--- src/rtl/bcd_pkg.sv ---
// rtl/bcd_pkg.sv - shared BCD constants, FSM state type and digit helper for bcd2bin/bin2bcd
package bcd_pkg;

  typedef enum logic [0:0] {
    IDLE  = 1'b0,
    SHIFT = 1'b1
  } state_t;

  localparam int         BCD_NIB_W     = 4;
  localparam logic [3:0] BCD_MAX_DIGIT = 4'd9;
  localparam logic [3:0] BCD_ADJ_TH    = 4'd8;
  localparam logic [3:0] BCD_ADJ_VAL   = 4'd3;

  function automatic logic nib_invalid(input logic [BCD_NIB_W-1:0] nib);
    return nib > BCD_MAX_DIGIT;
  endfunction

endpackage

--- src/rtl/bcd2bin_if.sv ---
// rtl/bcd2bin_if.sv - request/result bundle between a BCD producer and the bcd2bin converter
interface bcd2bin_if
  import bcd_pkg::*;
#(
  parameter int DIGITS = 4,
  parameter int BIN_W  = 14
);

  logic [DIGITS*BCD_NIB_W-1:0] bcd;
  logic                        bcd_vld;
  logic [BIN_W-1:0]            bin;
  logic                        bin_vld;
  logic                        busy;
  logic                        err;

  modport master (
    output bcd, bcd_vld,
    input  bin, bin_vld, busy, err
  );

  modport slave (
    input  bcd, bcd_vld,
    output bin, bin_vld, busy, err
  );

endinterface

--- src/rtl/bcd_digit_adj.sv ---
// rtl/bcd_digit_adj.sv - one-nibble correction after a right shift: values >= 8 drop by 3
module bcd_digit_adj
  import bcd_pkg::*;
(
  input  logic [BCD_NIB_W-1:0] din,
  output logic [BCD_NIB_W-1:0] dout
);

  // A bit shifted in from the next digit weighs 5 in decimal, not 8.
  assign dout = (din >= BCD_ADJ_TH) ? din - BCD_ADJ_VAL : din;

endmodule

--- src/rtl/bcd2bin.sv ---
// rtl/bcd2bin.sv - sequential packed-BCD to binary converter (reverse double-dabble); optional BCD2BIN_CHECK_EN digit check
module bcd2bin
  import bcd_pkg::*;
#(
  parameter int DIGITS = 4,
  parameter int BIN_W  = 14
) (
  input  logic      clk,
  input  logic      rst_n,
  bcd2bin_if.slave  s
);

  localparam int BCD_W = DIGITS * BCD_NIB_W;
  localparam int CNT_W = $clog2(BIN_W + 1);

  state_t             state;
  logic [BCD_W-1:0]   bcd_sr;
  logic [BIN_W-1:0]   bin_sr;
  logic [CNT_W-1:0]   cnt;
  logic [BIN_W-1:0]   bin_q;
  logic               bin_vld_q;
  logic               busy_q;

  logic [BCD_W-1:0]   bcd_shift;
  logic [BCD_W-1:0]   bcd_adj;
  logic [BIN_W-1:0]   bin_shift;
  logic               last_step;

  assign {bcd_shift, bin_shift} = {bcd_sr, bin_sr} >> 1;
  assign last_step              = (cnt == CNT_W'(BIN_W - 1));

  for (genvar g = 0; g < DIGITS; g++) begin : g_adj
    bcd_digit_adj u_adj (
      .din  (bcd_shift[g*BCD_NIB_W +: BCD_NIB_W]),
      .dout (bcd_adj[g*BCD_NIB_W +: BCD_NIB_W])
    );
  end

`ifdef BCD2BIN_CHECK_EN
  logic bad_in;
  logic bad_q;
  logic err_q;

  always_comb begin
    bad_in = 1'b0;
    for (int i = 0; i < DIGITS; i++) begin
      if (nib_invalid(s.bcd[i*BCD_NIB_W +: BCD_NIB_W])) bad_in = 1'b1;
    end
  end

  // The flag rides along with the conversion and only surfaces on the result edge.
  always_ff @(posedge clk or negedge rst_n) begin
    if (!rst_n) begin
      bad_q <= 1'b0;
      err_q <= 1'b0;
    end else begin
      if (state == IDLE && s.bcd_vld) bad_q <= bad_in;
      if (state == SHIFT && last_step) err_q <= bad_q;
    end
  end

  assign s.err = err_q;
`else
  logic bad_q;
  assign bad_q = 1'b0;
  assign s.err = 1'b0;
`endif

  always_ff @(posedge clk or negedge rst_n) begin
    if (!rst_n) begin
      state     <= IDLE;
      bcd_sr    <= '0;
      bin_sr    <= '0;
      cnt       <= '0;
      bin_q     <= '0;
      bin_vld_q <= 1'b0;
      busy_q    <= 1'b0;
    end else begin
      bin_vld_q <= 1'b0;
      case (state)
        IDLE: begin
          if (s.bcd_vld) begin
            bcd_sr <= s.bcd;
            bin_sr <= '0;
            cnt    <= '0;
            busy_q <= 1'b1;
            state  <= SHIFT;
          end
        end
        SHIFT: begin
          bcd_sr <= bcd_adj;
          bin_sr <= bin_shift;
          cnt    <= cnt + 1'b1;
          // Requests arriving on this edge are dropped: the FSM is still in SHIFT.
          if (last_step) begin
            bin_q     <= bad_q ? '0 : bin_shift;
            bin_vld_q <= 1'b1;
            busy_q    <= 1'b0;
            state     <= IDLE;
          end
        end
        default: state <= IDLE;
      endcase
    end
  end

  assign s.bin     = bin_q;
  assign s.bin_vld = bin_vld_q;
  assign s.busy    = busy_q;

endmodule

--- src/flat_wrapper.sv ---
// flat-port wrapper written by rule: the top's interface ports become plain ports
module bcd2bin_flat import bcd_pkg::*;
#(
  parameter int DIGITS = 4,
  parameter int BIN_W  = 14
)
  (clk, rst_n, s_bcd, s_bcd_vld, s_bin, s_bin_vld, s_busy, s_err);
  bcd2bin_if #(.DIGITS(DIGITS), .BIN_W(BIN_W)) s_i ();
  input  logic clk;
  input  logic rst_n;
  input wire logic [$bits(s_i.bcd)-1:0] s_bcd;
  input wire logic [$bits(s_i.bcd_vld)-1:0] s_bcd_vld;
  output wire logic [$bits(s_i.bin)-1:0] s_bin;
  output wire logic [$bits(s_i.bin_vld)-1:0] s_bin_vld;
  output wire logic [$bits(s_i.busy)-1:0] s_busy;
  output wire logic [$bits(s_i.err)-1:0] s_err;
  assign s_i.bcd = s_bcd;
  assign s_i.bcd_vld = s_bcd_vld;
  assign s_bin = s_i.bin;
  assign s_bin_vld = s_i.bin_vld;
  assign s_busy = s_i.busy;
  assign s_err = s_i.err;
  bcd2bin #(.DIGITS(DIGITS), .BIN_W(BIN_W)) u_core (.clk(clk), .rst_n(rst_n), .s(s_i));
endmodule
--- config.mk ---
export PLATFORM = ihp-sg13g2
export DESIGN_NAME = bcd2bin_flat
export DESIGN_NICKNAME = d
export VERILOG_FILES = /design/src/rtl/bcd_pkg.sv /design/src/rtl/bcd2bin_if.sv /design/src/rtl/bcd_digit_adj.sv /design/src/rtl/bcd2bin.sv /design/src/flat_wrapper.sv
export SDC_FILE = /design/constraint.sdc
export NUM_CORES = 1
export LEC_CHECK = 0
export BUFFER_PORTS_ARGS = -buffer_cell sg13g2_buf_2
export CORE_MARGIN = 18
export CORE_UTILIZATION = 45
export CTS_CLUSTER_DIAMETER = 200
export CTS_CLUSTER_SIZE = 5
export DETAILED_ROUTE_END_ITERATION = 12
export GPL_ROUTABILITY_DRIVEN = 1
export HOLD_SLACK_MARGIN = 0.02
export PLACE_DENSITY = 0.73
export SLEW_MARGIN = 20
export SYNTH_ARGS = -nofsm -noshare
export SYNTH_HDL_FRONTEND = slang
export SYNTH_HIERARCHICAL = 1
export SYNTH_SLANG_ARGS = --single-unit
--- constraint.sdc ---
create_clock -name clk -period 1.9 [get_ports clk]
set_input_delay 0.19 -clock clk [delete_from_list [all_inputs] [get_ports clk]]
set_output_delay 0.19 -clock clk [all_outputs]
set_load 0.005 [all_outputs]
### Yosys cells after proc, flatten, opt, wreduce, memory -nomap -nowiden

Index checks and enable logic that the tools add are counted.

| storage, ports and cells | value |
|---|---|
| flip-flop bits (word level) | 51 |
| output and inout port bits | 17 |
| logic and storage cells | 40 |

| cells by class | value |
|---|---|
| add/subtract/negate cells | 5 |
| magnitude comparators | 4 |
| eq/ne operators | 3 |
| multiplexer cells | 18 |
| bitwise operators | 1 |
| reduce and logical (&&, ||, !) cells | 2 |

Operators with widths:

| cell | count |
|---|---|
| one-hot mux 16 bit (2 select lines) | 1 |
| one-hot mux 14 bit (2 select lines) | 1 |
| two-way mux 4 bit | 5 |
| two-way mux 16 bit | 1 |
| two-way mux 14 bit | 1 |
| greater-or-equal comparator 4 bit (second input constant) | 3 |
| subtractor 4 x 2 -> 4 bit (second input constant) | 3 |
| one-hot mux 4 bit (2 select lines) | 1 |
| two-way mux 1 bit | 6 |
| adder 4 x 1 -> 4 bit (second input constant) | 1 |
| == test 4 bit (second input constant) | 1 |
| greater-or-equal comparator 3 x 4 -> 1 bit (second input constant) | 1 |
| != test 2 bit (second input constant) | 2 |
| one-hot mux 1 bit (2 select lines) | 2 |
| AND reduction 2 bit | 2 |
| subtractor 3 x 2 -> 4 bit (second input constant) | 1 |
| inverter 1 bit | 1 |

### Logic depth before layout (Yosys ltp)

Gate-level depths: netlist of run 1.

| logic depth | value |
|---|---|
| depth in word-level cells | 3 |
| mapped depth | 5 |

### By module

Netlist of run 1, hierarchy kept.

By module, submodules not included:

| module | times used | cells each | area each (sq um) |
|---|---|---|---|
| bcd2bin | 1 | 205 | 3964.4 |
| bcd_digit_adj | 4 | 8 | 92.5 |

### Least setup slack after synthesis of run 1

No wires, ideal clock.

| timing | value |
|---|---|
| kind | register -> register |
| start point | reg u_core.cnt[0] |
| end point | reg u_core.bin_q[10] (netlist: u_core/s.bin[10]) |
| setup time | 0.122 ns |
| arrival time | 0.859 ns |
| data required time | 1.778 ns |
| slack | 0.920 ns |
| stages on the path, launching flop included | 5 |
| buffers on the path | 1 |
| period minus slack after synthesis | 0.980 ns |
| path through | dfrbpq_1 nand2_2 nor3_2 buf_8 mux2_1 |

| between the ends | value |
|---|---|
| word-level cells in the longest chain between the ends | 2 |

RTL lines:

| item | line | text |
|---|---|---|
| start: declaration | bcd2bin.sv:19 | `logic [CNT_W-1:0] cnt;` |
| start signal: assignment | bcd2bin.sv:93 | `cnt <= cnt + 1'b1;` |
| == test 4 bit | bcd2bin.sv:30 | `assign last_step = (cnt == CNT_W'(BIN_W - 1));` |
| AND reduction 2 bit (no source line) | -- |  |
| end signal: assignment | bcd2bin.sv:96 | `bin_q <= bad_q ? '0 : bin_shift;` |
| end: declaration | bcd2bin.sv:20 | `logic [BIN_W-1:0] bin_q;` |

Every way passes these cells.
A chain may end at the register's enable or synchronous reset.

### Final worst setup path of run 1

| timing | value |
|---|---|
| start point | reg u_core.state |
| end point | reg u_core.bcd_sr[11] |

| between the ends | value |
|---|---|
| word-level cells in the longest chain between the ends | 2 |
| elaborated cells on any way between the ends | 3 |

RTL lines:

| item | line | text |
|---|---|---|
| start: declaration | bcd2bin.sv:16 | `state_t state;` |
| start signal: assignment | bcd2bin.sv:71 | `state <= IDLE;` |
| start signal: assignment | bcd2bin.sv:87 | `state <= SHIFT;` |
| start signal: assignment | bcd2bin.sv:99 | `state <= IDLE;` |
| inverter 1 bit | bcd2bin.sv:80 | `case (state)` |
| one-hot mux 16 bit (2 select lines) / != test 2 bit (equally long branches) | -- |  |
| end signal: assignment | bcd2bin.sv:83 | `bcd_sr <= s.bcd;` |
| end signal: assignment | bcd2bin.sv:91 | `bcd_sr <= bcd_adj;` |
| end: declaration | bcd2bin.sv:17 | `logic [BCD_W-1:0] bcd_sr;` |

Several ways; a longest one is shown, not always the timed one.

==> results.md, run 1 <==
- The post-synthesis instance area is 4330 um2.
- The clock insertion delay at the later pin of the skew report is 0.23 ns.
- The run finished with clean final reports.
- sg13g2_dfrbpq_1 takes more of the synthesized area than any other cell.
- The sum of routed wire length over all layers is 6.50 mm.
- For the final database, setup skew stands at 0.00614 ns.
- The worst setup margin is approximately 0.68 ns.
- The number of hold violations in the final report was 0.
- The maximum number of pins on one net before global-route repair is 9.
- The final count of pins violating max slew is 0.
- The number of warnings printed during yosys synthesis is 8.
- The part of the Yosys area used for sequential elements is 0.565.
- The number of global-route vias before repair is roughly 1800.
- The number of synthesized register bits is 50.
- The number of remaining DRC errors is 0.
- CTS saw 50 sinks.
- Ranked by instance count, the synthesized netlist is headed by sg13g2_dfrbpq_1 (50), sg13g2_nand2_1 (34), sg13g2_o21ai_1 (31).
- Headroom to the max-slew limit came out at 0.901.
- Total power for the finished layout comes to 3.86 mW.
- The number of antenna violations at the first check in global routing is 0.
- The classification of the worst setup path is flop to flop.
- The area of the core is approximately 9200 um2.
- The antenna diode count is 0.
- The number of H-tree levels is 3.
- The buffer type at the clock tree root is sg13g2_buf_4.
- Measured on the finished design, the core utilization comes to 0.532.
- The number of placed instances, taps included, is 286.
- The worst setup path is launched from a flop.
- The first routing iteration left 66 violations.
- The fraction of layout instances using a drive strength above 1 is 0.203.
- The overall via count from detail_route is 1650.
- The global-route usage over all layers is 0.0541.
- The TritonCTS clock tree is done.
- In this run the worst path has a maximum fanout of 8.
- Synthesis handed over a netlist of 237 instances.
- Setup repair after global routing left no endpoint under its margin.
- The quantity of gates resized following cts is 0.
- The aggregate global routing overflow is 0.
- The max-fanout violation count was 0.
- The layout overhead on the synthesized area is 13.0%.
- In the final timing run, aggregate negative setup slack is 0 ns.
- The number of ports placed on the die boundary is 36.
- The initial cell density of the core is 0.471.
- Buffers placed on the I/O ports in this run total 34.
- The pin slew with the least headroom to its limit is about 0.25 ns.
- The most common cell in the synthesized netlist is sg13g2_dfrbpq_1.
- Setup violations remaining at the end of the flow were counted as 0.
- The buffer count from post-CTS setup fixing is 0.
- Each instance of the synthesized netlist takes up on average 18.3 um2.
- In this run the worst hold path is classified as input port to flop.
- In this run the power density over the cells is 788 nW/um2.
- From left edge to right edge, the die measures 134 um.
- After clock tree synthesis, the clock-pin slew on the worst setup and hold paths is 0.05 ns.
- The clock passes through at most 2 buffers.
- For this run, the leading register cell type out of synthesis is sg13g2_dfrbpq_1.
- The last weighted congestion value of the routability-driven placer is 0.472.
- Ranked by total cell area, the synthesized netlist is headed by sg13g2_dfrbpq_1 (57%), sg13g2_o21ai_1 (6.5%), sg13g2_nand2_1 (5.7%), sg13g2_a21oi_1 (4.2%), sg13g2_mux2_1 (3.8%).
- The post-DP HPWL is 4.93 mm.
- The number of max-cap violations is 0.
- The final-stage net count is 316.
- For this design, the CTS-stage hold fixing added 0 buffers.
- The unique cell type count in the Yosys netlist is 21.
- The period utilization is 0.643.
- The data required time of the critical path is around 2.0 ns.
- The worst setup path is captured at a flop.
- The share of synthesized area in the top cell type comes to 0.565.
- The clock period minus final worst setup slack is 1.22 ns.
- The maximum ir drop on the vdd rail is 0.00352 V.
- The die outline height is 134 um.
- The achievable frequency is 0.818 GHz.
- The mean number of vias per cell is 5.48.
- The first global-routing pass estimated 10.9 mm of wire.
- The number of cell rows is 25.
- The number of search-and-repair iterations in the first detailed-routing pass is 4.
- The critical path data arrival time is 1.32 ns.
- After detailed routing, the average wire length per cell comes to 21.6 um.
- Across the placement rows, the number of tap cells is 0.
- The die area is roughly 18000 um2.
- The total CTS buffers is 9.
- The placement-stage worst setup slack is 0.706 ns.
- The static power due to leakage is 294 nW.
- Once detail routing completed, the nets flagged for antenna violations numbered 0.
- The finished layout holds 301 standard cells, fillers aside.
==> cell type report <==
cell class | instances | area [um2]
fill | 526 | 4310
sequential | 50 | 2450
multi-input combinational | 165 | 1700
timing repair buffer | 61 | 504
clock buffer | 9 | 131
inverter | 6 | 54.4
clock inverter | 6 | 32.7
tie | 4 | 29.0
==> logic make-up after synthesis <==
kind of cell / count (synthesis) / share of synthesized area
buffers and inverters: 21 / 0.0414
XOR/XNOR: 15 / 0.0502
AO/OA/AOI/OAI: 56 / 0.123
other: 1 / 0.00167
multiplexers: 16 / 0.0699
flip-flops: 50 / 0.565
AND/OR/NAND/NOR: 78 / 0.149
==> per-layer routing <==
layer / global-route usage / vias up / routed length, um
Metal5: 0 / - / 0
Metal1: - / 939 / -
Metal3: 0.0824 / 2 / 2680
Metal4: 0 / 0 / 7
Metal2: 0.141 / 709 / 3810
==> sequential cells by signal, indices dropped and copies added, names as in the netlist <==
name,count
u_core/bcd_sr,16
u_core/s.bin,14
u_core/bin_sr,13
u_core/cnt,4
u_core/s.bin_vld,1
u_core/s.busy,1
u_core/state,1
==> power breakdown <==
group          internal (mW)  total (mW)  switching, mW
Sequential              2.13        2.40          0.278
Clock                  0.184       0.410          0.225
Combinational          0.606        1.05          0.442
==> path summary, 6_finish.rpt <==
kind / from / endpoint / slack, ns / cells past startpoint
min in group asynchronous: rst_n / u_core/bcd_sr[9] / 0.19 / 1
min reg2reg: u_core/bin_sr[13] / u_core/bin_sr[12] / 0.31 / 2
max: u_core/state / u_core/bcd_sr[11] / 0.68 / 6
max reg2reg: u_core/state / u_core/bcd_sr[11] / 0.68 / 6
min: s_bcd[6] / u_core/bcd_sr[6] / 0.17 / 3
max in group asynchronous: rst_n / u_core/s.bin[9] / 1.20 / 3
==> placed cells by master (no fill, tap or decap), types with 6 or more instances in the layout <==
cell and count:
sg13g2_buf_2 34, sg13g2_mux2_1 9, sg13g2_nand2b_1 16, sg13g2_nor2_1 6
sg13g2_xor2_1 9, sg13g2_nor2b_1 18, sg13g2_mux2_2 7, sg13g2_nand2_1 34
sg13g2_buf_1 27, sg13g2_xnor2_1 6, sg13g2_a21oi_1 20, sg13g2_buf_4 9
sg13g2_inv_1 8, sg13g2_dfrbpq_1 50, sg13g2_o21ai_1 31
==> worst max-delay path: stages, from the launching register on <==
cell and delay, ns:
sg13g2_dfrbpq_1 0.26, sg13g2_buf_1 0.19, sg13g2_buf_1 0.18, sg13g2_buf_1 0.17
sg13g2_buf_1 0.18, sg13g2_nand2_1 0.07, sg13g2_o21ai_1 0.04
==> stage by stage <==
step | area (um2) | hold WS, ns
after global routing | 4900 | 0.152
after CTS | 4900 | 0.160
final | 4900 | 0.169
after floorplan | 4360 | 0.276
after global placement | 4740 | 0.293
after detailed placement | 4740 | 0.291
Note: power is estimated with default switching activity, not from simulation.
==> inputs of run 2 (changes only) <==
--- a/config.mk
+++ b/config.mk
@@ -5,6 +5,7 @@
 export SDC_FILE = /design/constraint.sdc
 export NUM_CORES = 1
 export LEC_CHECK = 0
+export ABC_AREA = 1
 export BUFFER_PORTS_ARGS = -buffer_cell sg13g2_buf_2
 export CORE_MARGIN = 18
 export CORE_UTILIZATION = 45
==> constraint.sdc (replaced) <==
create_clock -name clk -period 1.2 [get_ports clk]
set_input_delay 0.12 -clock clk [delete_from_list [all_inputs] [get_ports clk]]
set_output_delay 0.12 -clock clk [all_outputs]
set_load 0.005 [all_outputs]
==> run 2 against run 1 <==
Compared with the run above:
- setup slack got worse by 0.43 ns
- core utilization rose by 0.059 points
- clock skew rose by 0.00083 ns
- clock-buffer cell count did not move
- largest power group unchanged
- highest routed layer unchanged
==> results.md, run 2 <==
- The power share of the sequential group is 0.638.
- The analysis attributes to net switching a power of roughly 1.5 mW.
- Counting tap cells, the placed design contains a total of 332 instances.
- The max-slew headroom at the worst pin is 0.914.
- The static power due to leakage is about 290 nW.
- For this run, the total global-route usage over all layers was measured as 0.0559.
- The number of flip-flops under the largest register name is 16.
- The critical path data arrival time is 1.06 ns.
- The part of the Yosys area used for sequential elements is 0.568.
- The largest clock skew in the final design is 0.00697 ns.
- On the final layout, the worst hold slack is 0.0707 ns.
- After synthesis, the netlist uses 20 different library cells.
- The most common cell in the synthesized netlist is sg13g2_nand2_1.
- The wire length of the first global-routing pass is 11.3 mm.
- The tapcell count is 0.
- The congestion estimate from routability-driven global placement came to 0.472.
- The period utilization is 0.791.
- Across all setup checks in the final design, the least slack found is 0.250 ns.
- The leading cell type in the layout, fill and taps excluded is sg13g2_nand2_1.
- The number of H-tree levels is 3.
- Of all nets on the critical path, the largest fanout is 8.
- After detailed routing, the average wire length per cell comes to 19.3 um.
- The clock group share of total power is 0.111.
- Once detailed placement completed, the half-perimeter wirelength came to 5.31 mm.
- The internal portion of the total power is 4.30 mW.
- The number of remaining DRC errors is 0.
- The run finished with clean final reports.
- The number of hold violations in the final report came to 0.
- The max-fanout violation count came to 0.
- The number of DRC violations after detailed-routing iteration 0 is 67.
- The initial utilization of the core area, before any placement, comes to 0.468.
- The placement-stage worst setup slack is around 0.25 ns.
- STA classifies the critical path endpoint as a flop.
- The pin slew with the least headroom to its limit is 0.215 ns.
- Measured along the x axis, the die boundary spans 134 um.
- For this run the aggregate overflow at the end of global routing stands at 0.
- Of the total power, combinational logic draws 0.251.
- For the finished layout, the period the worst path requires is 0.950 ns.
- The largest stage delay on the critical path is roughly 0.24 ns.
- The number of global-route vias before repair was about 1900.
- The number of cell rows is 25.
- The number of warnings printed during yosys synthesis is 8.
- For this design the top-level I/O count stands at 36.
- The classification of the worst setup path is flop to flop.
- The library cell contributing the largest single delay on the critical path is sg13g2_dfrbpq_1.
- The data required time of the critical path is 1.31 ns.
- For this run, the number of standard cells in the final layout without fillers is 347.
- The dominant cell type by count on the critical path is sg13g2_nand2_1.
- Of all cell types, the one taking the most synthesized area is sg13g2_dfrbpq_1.
- By count the netlist is led by sg13g2_nand2_1 (107), sg13g2_dfrbpq_1 (50), sg13g2_nand3_1 (35).
- 0 antenna diodes ended up in the layout.
- The number of antenna violations at the first check in global routing is 0.
- The final count of pins violating max slew is 0.
- The die area is 17900 um2.
- The largest register by flop count is u_core/bcd_sr.
- The sum of routed wire length over all layers is 6.71 mm.
- The power after layout is 5.79 mW.
- The layout overhead on the synthesized area is 13.8%.
- The final-stage net count is approximately 360.
- The count of nets left with antenna violations once routing finished came out at 0.
- The post-route cell area is between 4000 and 5000 um2.
- The clock slew at the register clock pins of the worst setup and hold paths is ~0.050 ns.
- Among all flip-flop cells after synthesis, the most frequent one is sg13g2_dfrbpq_1.
- In this run the standard cell core region covers between 9000 and 10000 um2.
- Max-cap violations in this run came to 0.
- The number of buffers inserted for hold repair after clock tree synthesis is 0.
- The core occupancy in the finished layout is 0.533.
- The power per cell area is 1180 nW/um2.
- For this design, the sink count on the clock tree is 50.
- The fraction of layout instances using a drive strength above 1 is 0.179.
- The tree is rooted in a sg13g2_buf_4.
- Leaving out fill and tap cells, the most frequent cells in the layout are sg13g2_nand2_1 (107), sg13g2_dfrbpq_1 (50), sg13g2_buf_2 (36).
- The mean number of vias per cell is 5.26.
- The total CTS buffers is 9.
- The kind of launch point of the worst setup path is a flop.
- Counting every instance in the synthesized netlist gives 277.
- The TritonCTS clock tree is done.
- The signal on the critical path passes through inv_4 -> nor2_2 -> nand2_2 -> buf_1 -> nand2_1 -> nand2_1.
- The clock passes through at most 2 buffers.
- The layout filler cell count is 536.
- The number of buffers added on ports is 34.
- The number of search-and-repair iterations in the first detailed-routing pass is 4.
- The type of the most critical hold path is input port to flop.
- The achievable frequency is roughly 1.1 GHz.
- Setup repair after global routing left no endpoint under its margin.
- The maximum ir drop on the vdd rail is between 0.01 and 0.015 V.
- In the post-synthesis netlist, the biggest area contributors are sg13g2_dfrbpq_1 (57%), sg13g2_nand2_1 (18%), sg13g2_nand3_1 (7.4%), sg13g2_nand2_2 (3.3%), sg13g2_o21ai_1 (2.9%).
- The quantity of gates resized following cts is 0.
- Adding up every negative setup slack in the final design gives 0 ns.
- After clock tree synthesis, the setup repair step added 0 buffers.
- The overall via count from detail_route is 1826.
- The post-synthesis average cell area is 15.6 um2.
- The total setup violations reported at the end of the flow is 0.
- Once placement finished, the instance area stood at 4740 um2.
- In this run the vertical extent of the chip is 134 um.
- The later pin in the worst-skew pair is clocked with a latency of 0.23 ns.
- The number of synthesized register bits is 50.
- The mapped netlist covers 4310 um2.
- The share of the synthesized area in the top cell type is 0.568.
- The net switching fraction of the power is 0.258.
- The maximum number of pins on one net before global-route repair is 9.
## run 2: final cells by class
class,instances,area [um2],share of cell area
repair buffers,61,508,0.104
inverters,25,143,0.0292
clock buffers,9,131,0.0266
clock inverters,6,32.7,0.00666
flip-flops and latches,50,2450,0.499
tie cells,6,43.5,0.00888
multi-input cells,190,1600,0.326
## run 2: power by group through the flow
stage | logic (mW) | clock network [mW] | registers, mW
2_1_floorplan | 1.06 | 0 | 3.63
3_3_place_gp | 1.41 | 0 | 3.72
3_5_place_dp | 1.46 | 0 | 3.73
4_1_cts | 1.47 | 0.662 | 3.70
5_1_grt | 1.67 | 0.721 | 3.78
6_report | 1.45 | 0.645 | 3.69
## run 2: worst paths after layout
check / endpoint / slack, ns / startpoint / depth (start not counted)
max: u_core/s.bin[3] / 0.25 / u_core/state / 6
min: u_core/bcd_sr[0] / 0.07 / s_bcd[0] / 3
max reg2reg: u_core/s.bin[3] / 0.25 / u_core/state / 6
min reg2reg: u_core/s.bin[6] / 0.29 / u_core/s.bin[6] / 2
max in group asynchronous: u_core/bcd_sr[3] / 0.64 / rst_n / 3
min in group asynchronous: u_core/cnt[0] / 0.14 / rst_n / 1
## run 2: critical path, delay by kind of cell, from the launching register on
family	cells	cell delay (ns)
and+or+nand+nor	4	0.37
DFF	1	0.24
buffers and inverters	2	0.22
## run 2: kinds of logic (layout without fill, tap and decap cells)
group | count (synthesis) | count (layout) | synth area share
compound gates | 20 | 20 | 0.0421
buf+inv | 36 | 101 | 0.0594
other cells | 1 | 6 | 0.00168
xor+xnor | 8 | 8 | 0.0269
simple gates | 162 | 162 | 0.301
flops | 50 | 50 | 0.568
## run 2: metal layers
layer,track usage,routed length (um)
Metal2,0.138,3630
Metal3,0.0913,3040
Metal4,0,34
Metal5,0,0
==> inputs of run 3 (changes only) <==
==> constraint.sdc (replaced) <==
create_clock -name clk -period 0.9 [get_ports clk]
set_input_delay 0.09 -clock clk [delete_from_list [all_inputs] [get_ports clk]]
set_output_delay 0.09 -clock clk [all_outputs]
set_load 0.005 [all_outputs]
==> run 3 against run 2 <==
Compared with the run above:
- core utilization increased by 1.8 points
- routed wire length about the same
- sequential cell count unchanged
- cell area increased by 3.4%
- global-route usage decreased by 0.10 points
- die area unchanged
- total power increased by 37%
==> results.md, run 3 (synthesized netlist as in run 2, its figures left out) <==
- The die covers between 15000 and 20000 um2.
- At the pin with the least slew margin, the transition time is 0.175 ns.
- The tightest min-delay check is of the input port to flop type.
- The number of sinks handled by clock tree synthesis is 50.
- The net switching fraction of the power is 0.255.
- Tracing the worst setup path back leads to its startpoint at u_core/state.
- The achievable frequency is ~1.2 GHz.
- At the worst endpoint, the required time is 1.01 ns.
- The share of total power dissipated in the clock network is 0.109.
- The number of instances in the placed design is 333.
- CTS placed an instance of sg13g2_buf_4 at the clock tree root.
- The number of antenna violations at the first check in global routing is 0.
- The classification of the worst setup path is flop to flop.
- The clock period minus final worst setup slack is a little over 0.8 ns.
- At the end of routability-driven placement, the weighted congestion stood at 0.473.
- In this run the standard cell core region covers 9210 um2.
- The initialized floorplan defines 25 standard-cell rows.
- The Metal2 global-route usage is 0.134.
- The critical path ends at u_core/s.bin[7].
- CTS built an H-tree with a depth of 3.
- The power per cell area is 1560 nW/um2.
- The worst register-to-register path begins at u_core/state.
- Data arrives at the worst endpoint at about 0.93 ns.
- The power after layout is 7.92 mW.
- The worst-case IR drop observed on VDD is 0.0227 V.
- Between clock sinks in the finished design, the worst skew comes to 0.00508 ns.
- From left edge to right edge, the die measures 134 um.
- In this run the tightest slew margin relative to its limit is 0.930.
- The portion of total power attributed to combinational logic is 0.269.
- Cell internal power was estimated by the tool at 5.90 mW.
- Setup repair after global routing left no endpoint under its margin.
- The max-fanout violation count is 0.
- Across every metal layer, demand over resource in global routing totals 0.0548.
- The non-filler instance count after layout is between 300 and 400.
- The number of nets with antenna violations after routing is 0.
- The run finished with clean final reports.
- The wire length of the first global-routing pass is 10.9 mm.
- The global routing Metal4 resource utilization is 0.
- Leaving out fill and tap cells, the most frequent cells in the layout are sg13g2_nand2_1 (107), sg13g2_dfrbpq_1 (50), sg13g2_buf_2 (41).
- For this floorplan the total number of well-tap instances is 0.
- The clock slew at the register clock pins of the worst setup and hold paths is 0.05 ns.
- The worst setup path is captured at a flop.
- The placed instances occupy a cell area of slightly below 5000 um2.
- The depth of the worst register-to-register path is 6.
- The clock insertion delay at the later pin of the skew report is 0.23 ns.
- The number of global-route vias before repair is between 1500 and 2000.
- The initial utilization of the core area, before any placement, comes to 0.468.
- The antenna diode count is 0.
- The share of total power dissipated in sequential elements is 0.622.
- After detailed routing, the total wire length is 6.70 mm.
- In the routed layout, each cell is associated on average with a via count of 5.23.
- The longest clock path from root to sink contains 2 buffers.
- The final-stage net count is ~370.
- Entering global routing, the biggest net connects 9 pins.
- In the finished design, the share of the clock period the worst path needs comes to 0.903.
- The largest register by flop count is u_core/bcd_sr.
- The worst reg2reg path endpoint is u_core/s.bin[7].
- The register with the most flip-flops in the layout has 16 of them.
- The final count of pins violating max slew is 0.
- The number of buffers added on ports is 34.
- The area growth from synthesis to layout is 17.6%.
- Buffers inserted during clock tree synthesis total 9.
- The routed layout has roughly 1800 vias.
- 36 I/O pins were placed.
- For this run, design rule violations remaining after detail routing come to 0.
- The layer flagged by global routing as most heavily used is Metal2.
- The global-route track usage on Metal3 is 0.0903.
- Setup violations remaining at the end of the flow were counted as 0.
- The TritonCTS clock tree is done.
- The number of search-and-repair iterations in the first detailed-routing pass is 4.
- Along the worst path, the maximum fanout reaches 8.
- The average detailed-routed wire length per instance is 19.1 um.
- The number of hold violations in the final report is 0.
- The aggregate global routing overflow is 0.
- After routing, the total negative slack on setup checks comes to 0 ns.
- From bottom edge to top edge, the die measures 134 um.
- Max-cap violations in this run came to 0.
- In the final layout, the share of cells above drive strength 1 is 0.219.
- The setup slack of the most critical reg-to-reg path is approximately 0.088 ns.
- The kind of launch point of the worst setup path is a flop.
- The post-route cell area is 5070 um2.
- The leading cell type in the layout, fill and taps excluded is sg13g2_nand2_1.
- In this run the static leakage power is 285 nW.
- The reported net switching power is 2.02 mW.
- The number of DRC violations after detailed-routing iteration 0 is 65.
- The post-DP HPWL is 5.17 mm.
==> run 3: cell types whose count changed in the layout (fill, tap and decap cells not counted), sizes merged <==
cell         before  now
buf              70   73
dlygate4sd3       0    1
==> run 3: routing by layer <==
metal | vias up | share of wire | wire length [um]
Metal3 | 9 | 0.44 | 2980
Metal2 | 781 | 0.55 | 3690
Metal4 | 2 | 0.0039 | 26
Metal5 | - | 0.0010 | 7
Metal1 | 1045 | - | -
==> run 3: stage by stage <==
step | utilization | hold slack, ns | setup WS (ns)
5_1_grt | 0.551 | 0.0254 | 0.0112
4_1_cts | 0.545 | 0.0294 | 0.00432
3_5_place_dp | 0.527 | 0.278 | 0.0167
3_3_place_gp | 0.527 | 0.276 | 0.0524
2_1_floorplan | - | 0.187 | 0.108
6_report | 0.551 | 0.0348 | 0.0876
==> run 3: critical path, stage by stage (launching register included) <==
cell	delay (ns)
sg13g2_dfrbpq_1	0.26
sg13g2_inv_4	0.05
sg13g2_nor2_2	0.08
sg13g2_buf_8	0.10
sg13g2_buf_8	0.07
sg13g2_nand3_1	0.08
sg13g2_nand2_1	0.05
==> run 3: worst min path at each step <==
stage | cells past startpoint | slack (ns) | endpoint | start
3_5_place_dp | 2 | 0.28 | u_core/s.bin[0] | u_core/s.bin[0]
6_report | 3 | 0.03 | u_core/bcd_sr[11] | s_bcd[11]
3_3_place_gp | 2 | 0.28 | u_core/s.bin[11] | u_core/s.bin[11]
4_1_cts | 3 | 0.03 | u_core/bcd_sr[11] | s_bcd[11]
5_1_grt | 3 | 0.03 | u_core/bcd_sr[10] | s_bcd[10]
2_1_floorplan | 0 | 0.19 | u_core/bcd_sr[0] | rst_n
==> run 3: power by group through the flow <==
stage,registers (mW),clock network [mW],logic (mW)
2_1_floorplan,4.84,0,1.41
6_report,4.92,0.866,2.13
5_1_grt,5.03,0.982,2.43
3_5_place_dp,4.98,0,2.11
3_3_place_gp,4.95,0,2.05
4_1_cts,4.94,0.890,2.13
==> run 3: final cells by class <==
| class | count | area [um2] |
|---|---|---|
| fillers | 522 | 4140 |
| flip-flops and latches | 50 | 2450 |
| multi-input cells | 190 | 1600 |
| repair buffers | 65 | 666 |
| inverters | 25 | 147 |
| clock buffers | 9 | 131 |
| tie cells | 6 | 43.5 |
| clock inverters | 6 | 32.7 |
==> run 3: timing repair <==
item                                    in CTS  in global routing
endpoints found under the hold margin        0                  1
hold buffers                                 0                  1
pin swaps                                    0                  1
endpoints found under the setup margin       1                 24
setup buffers                                0                  2
gates resized for setup                      1                  6
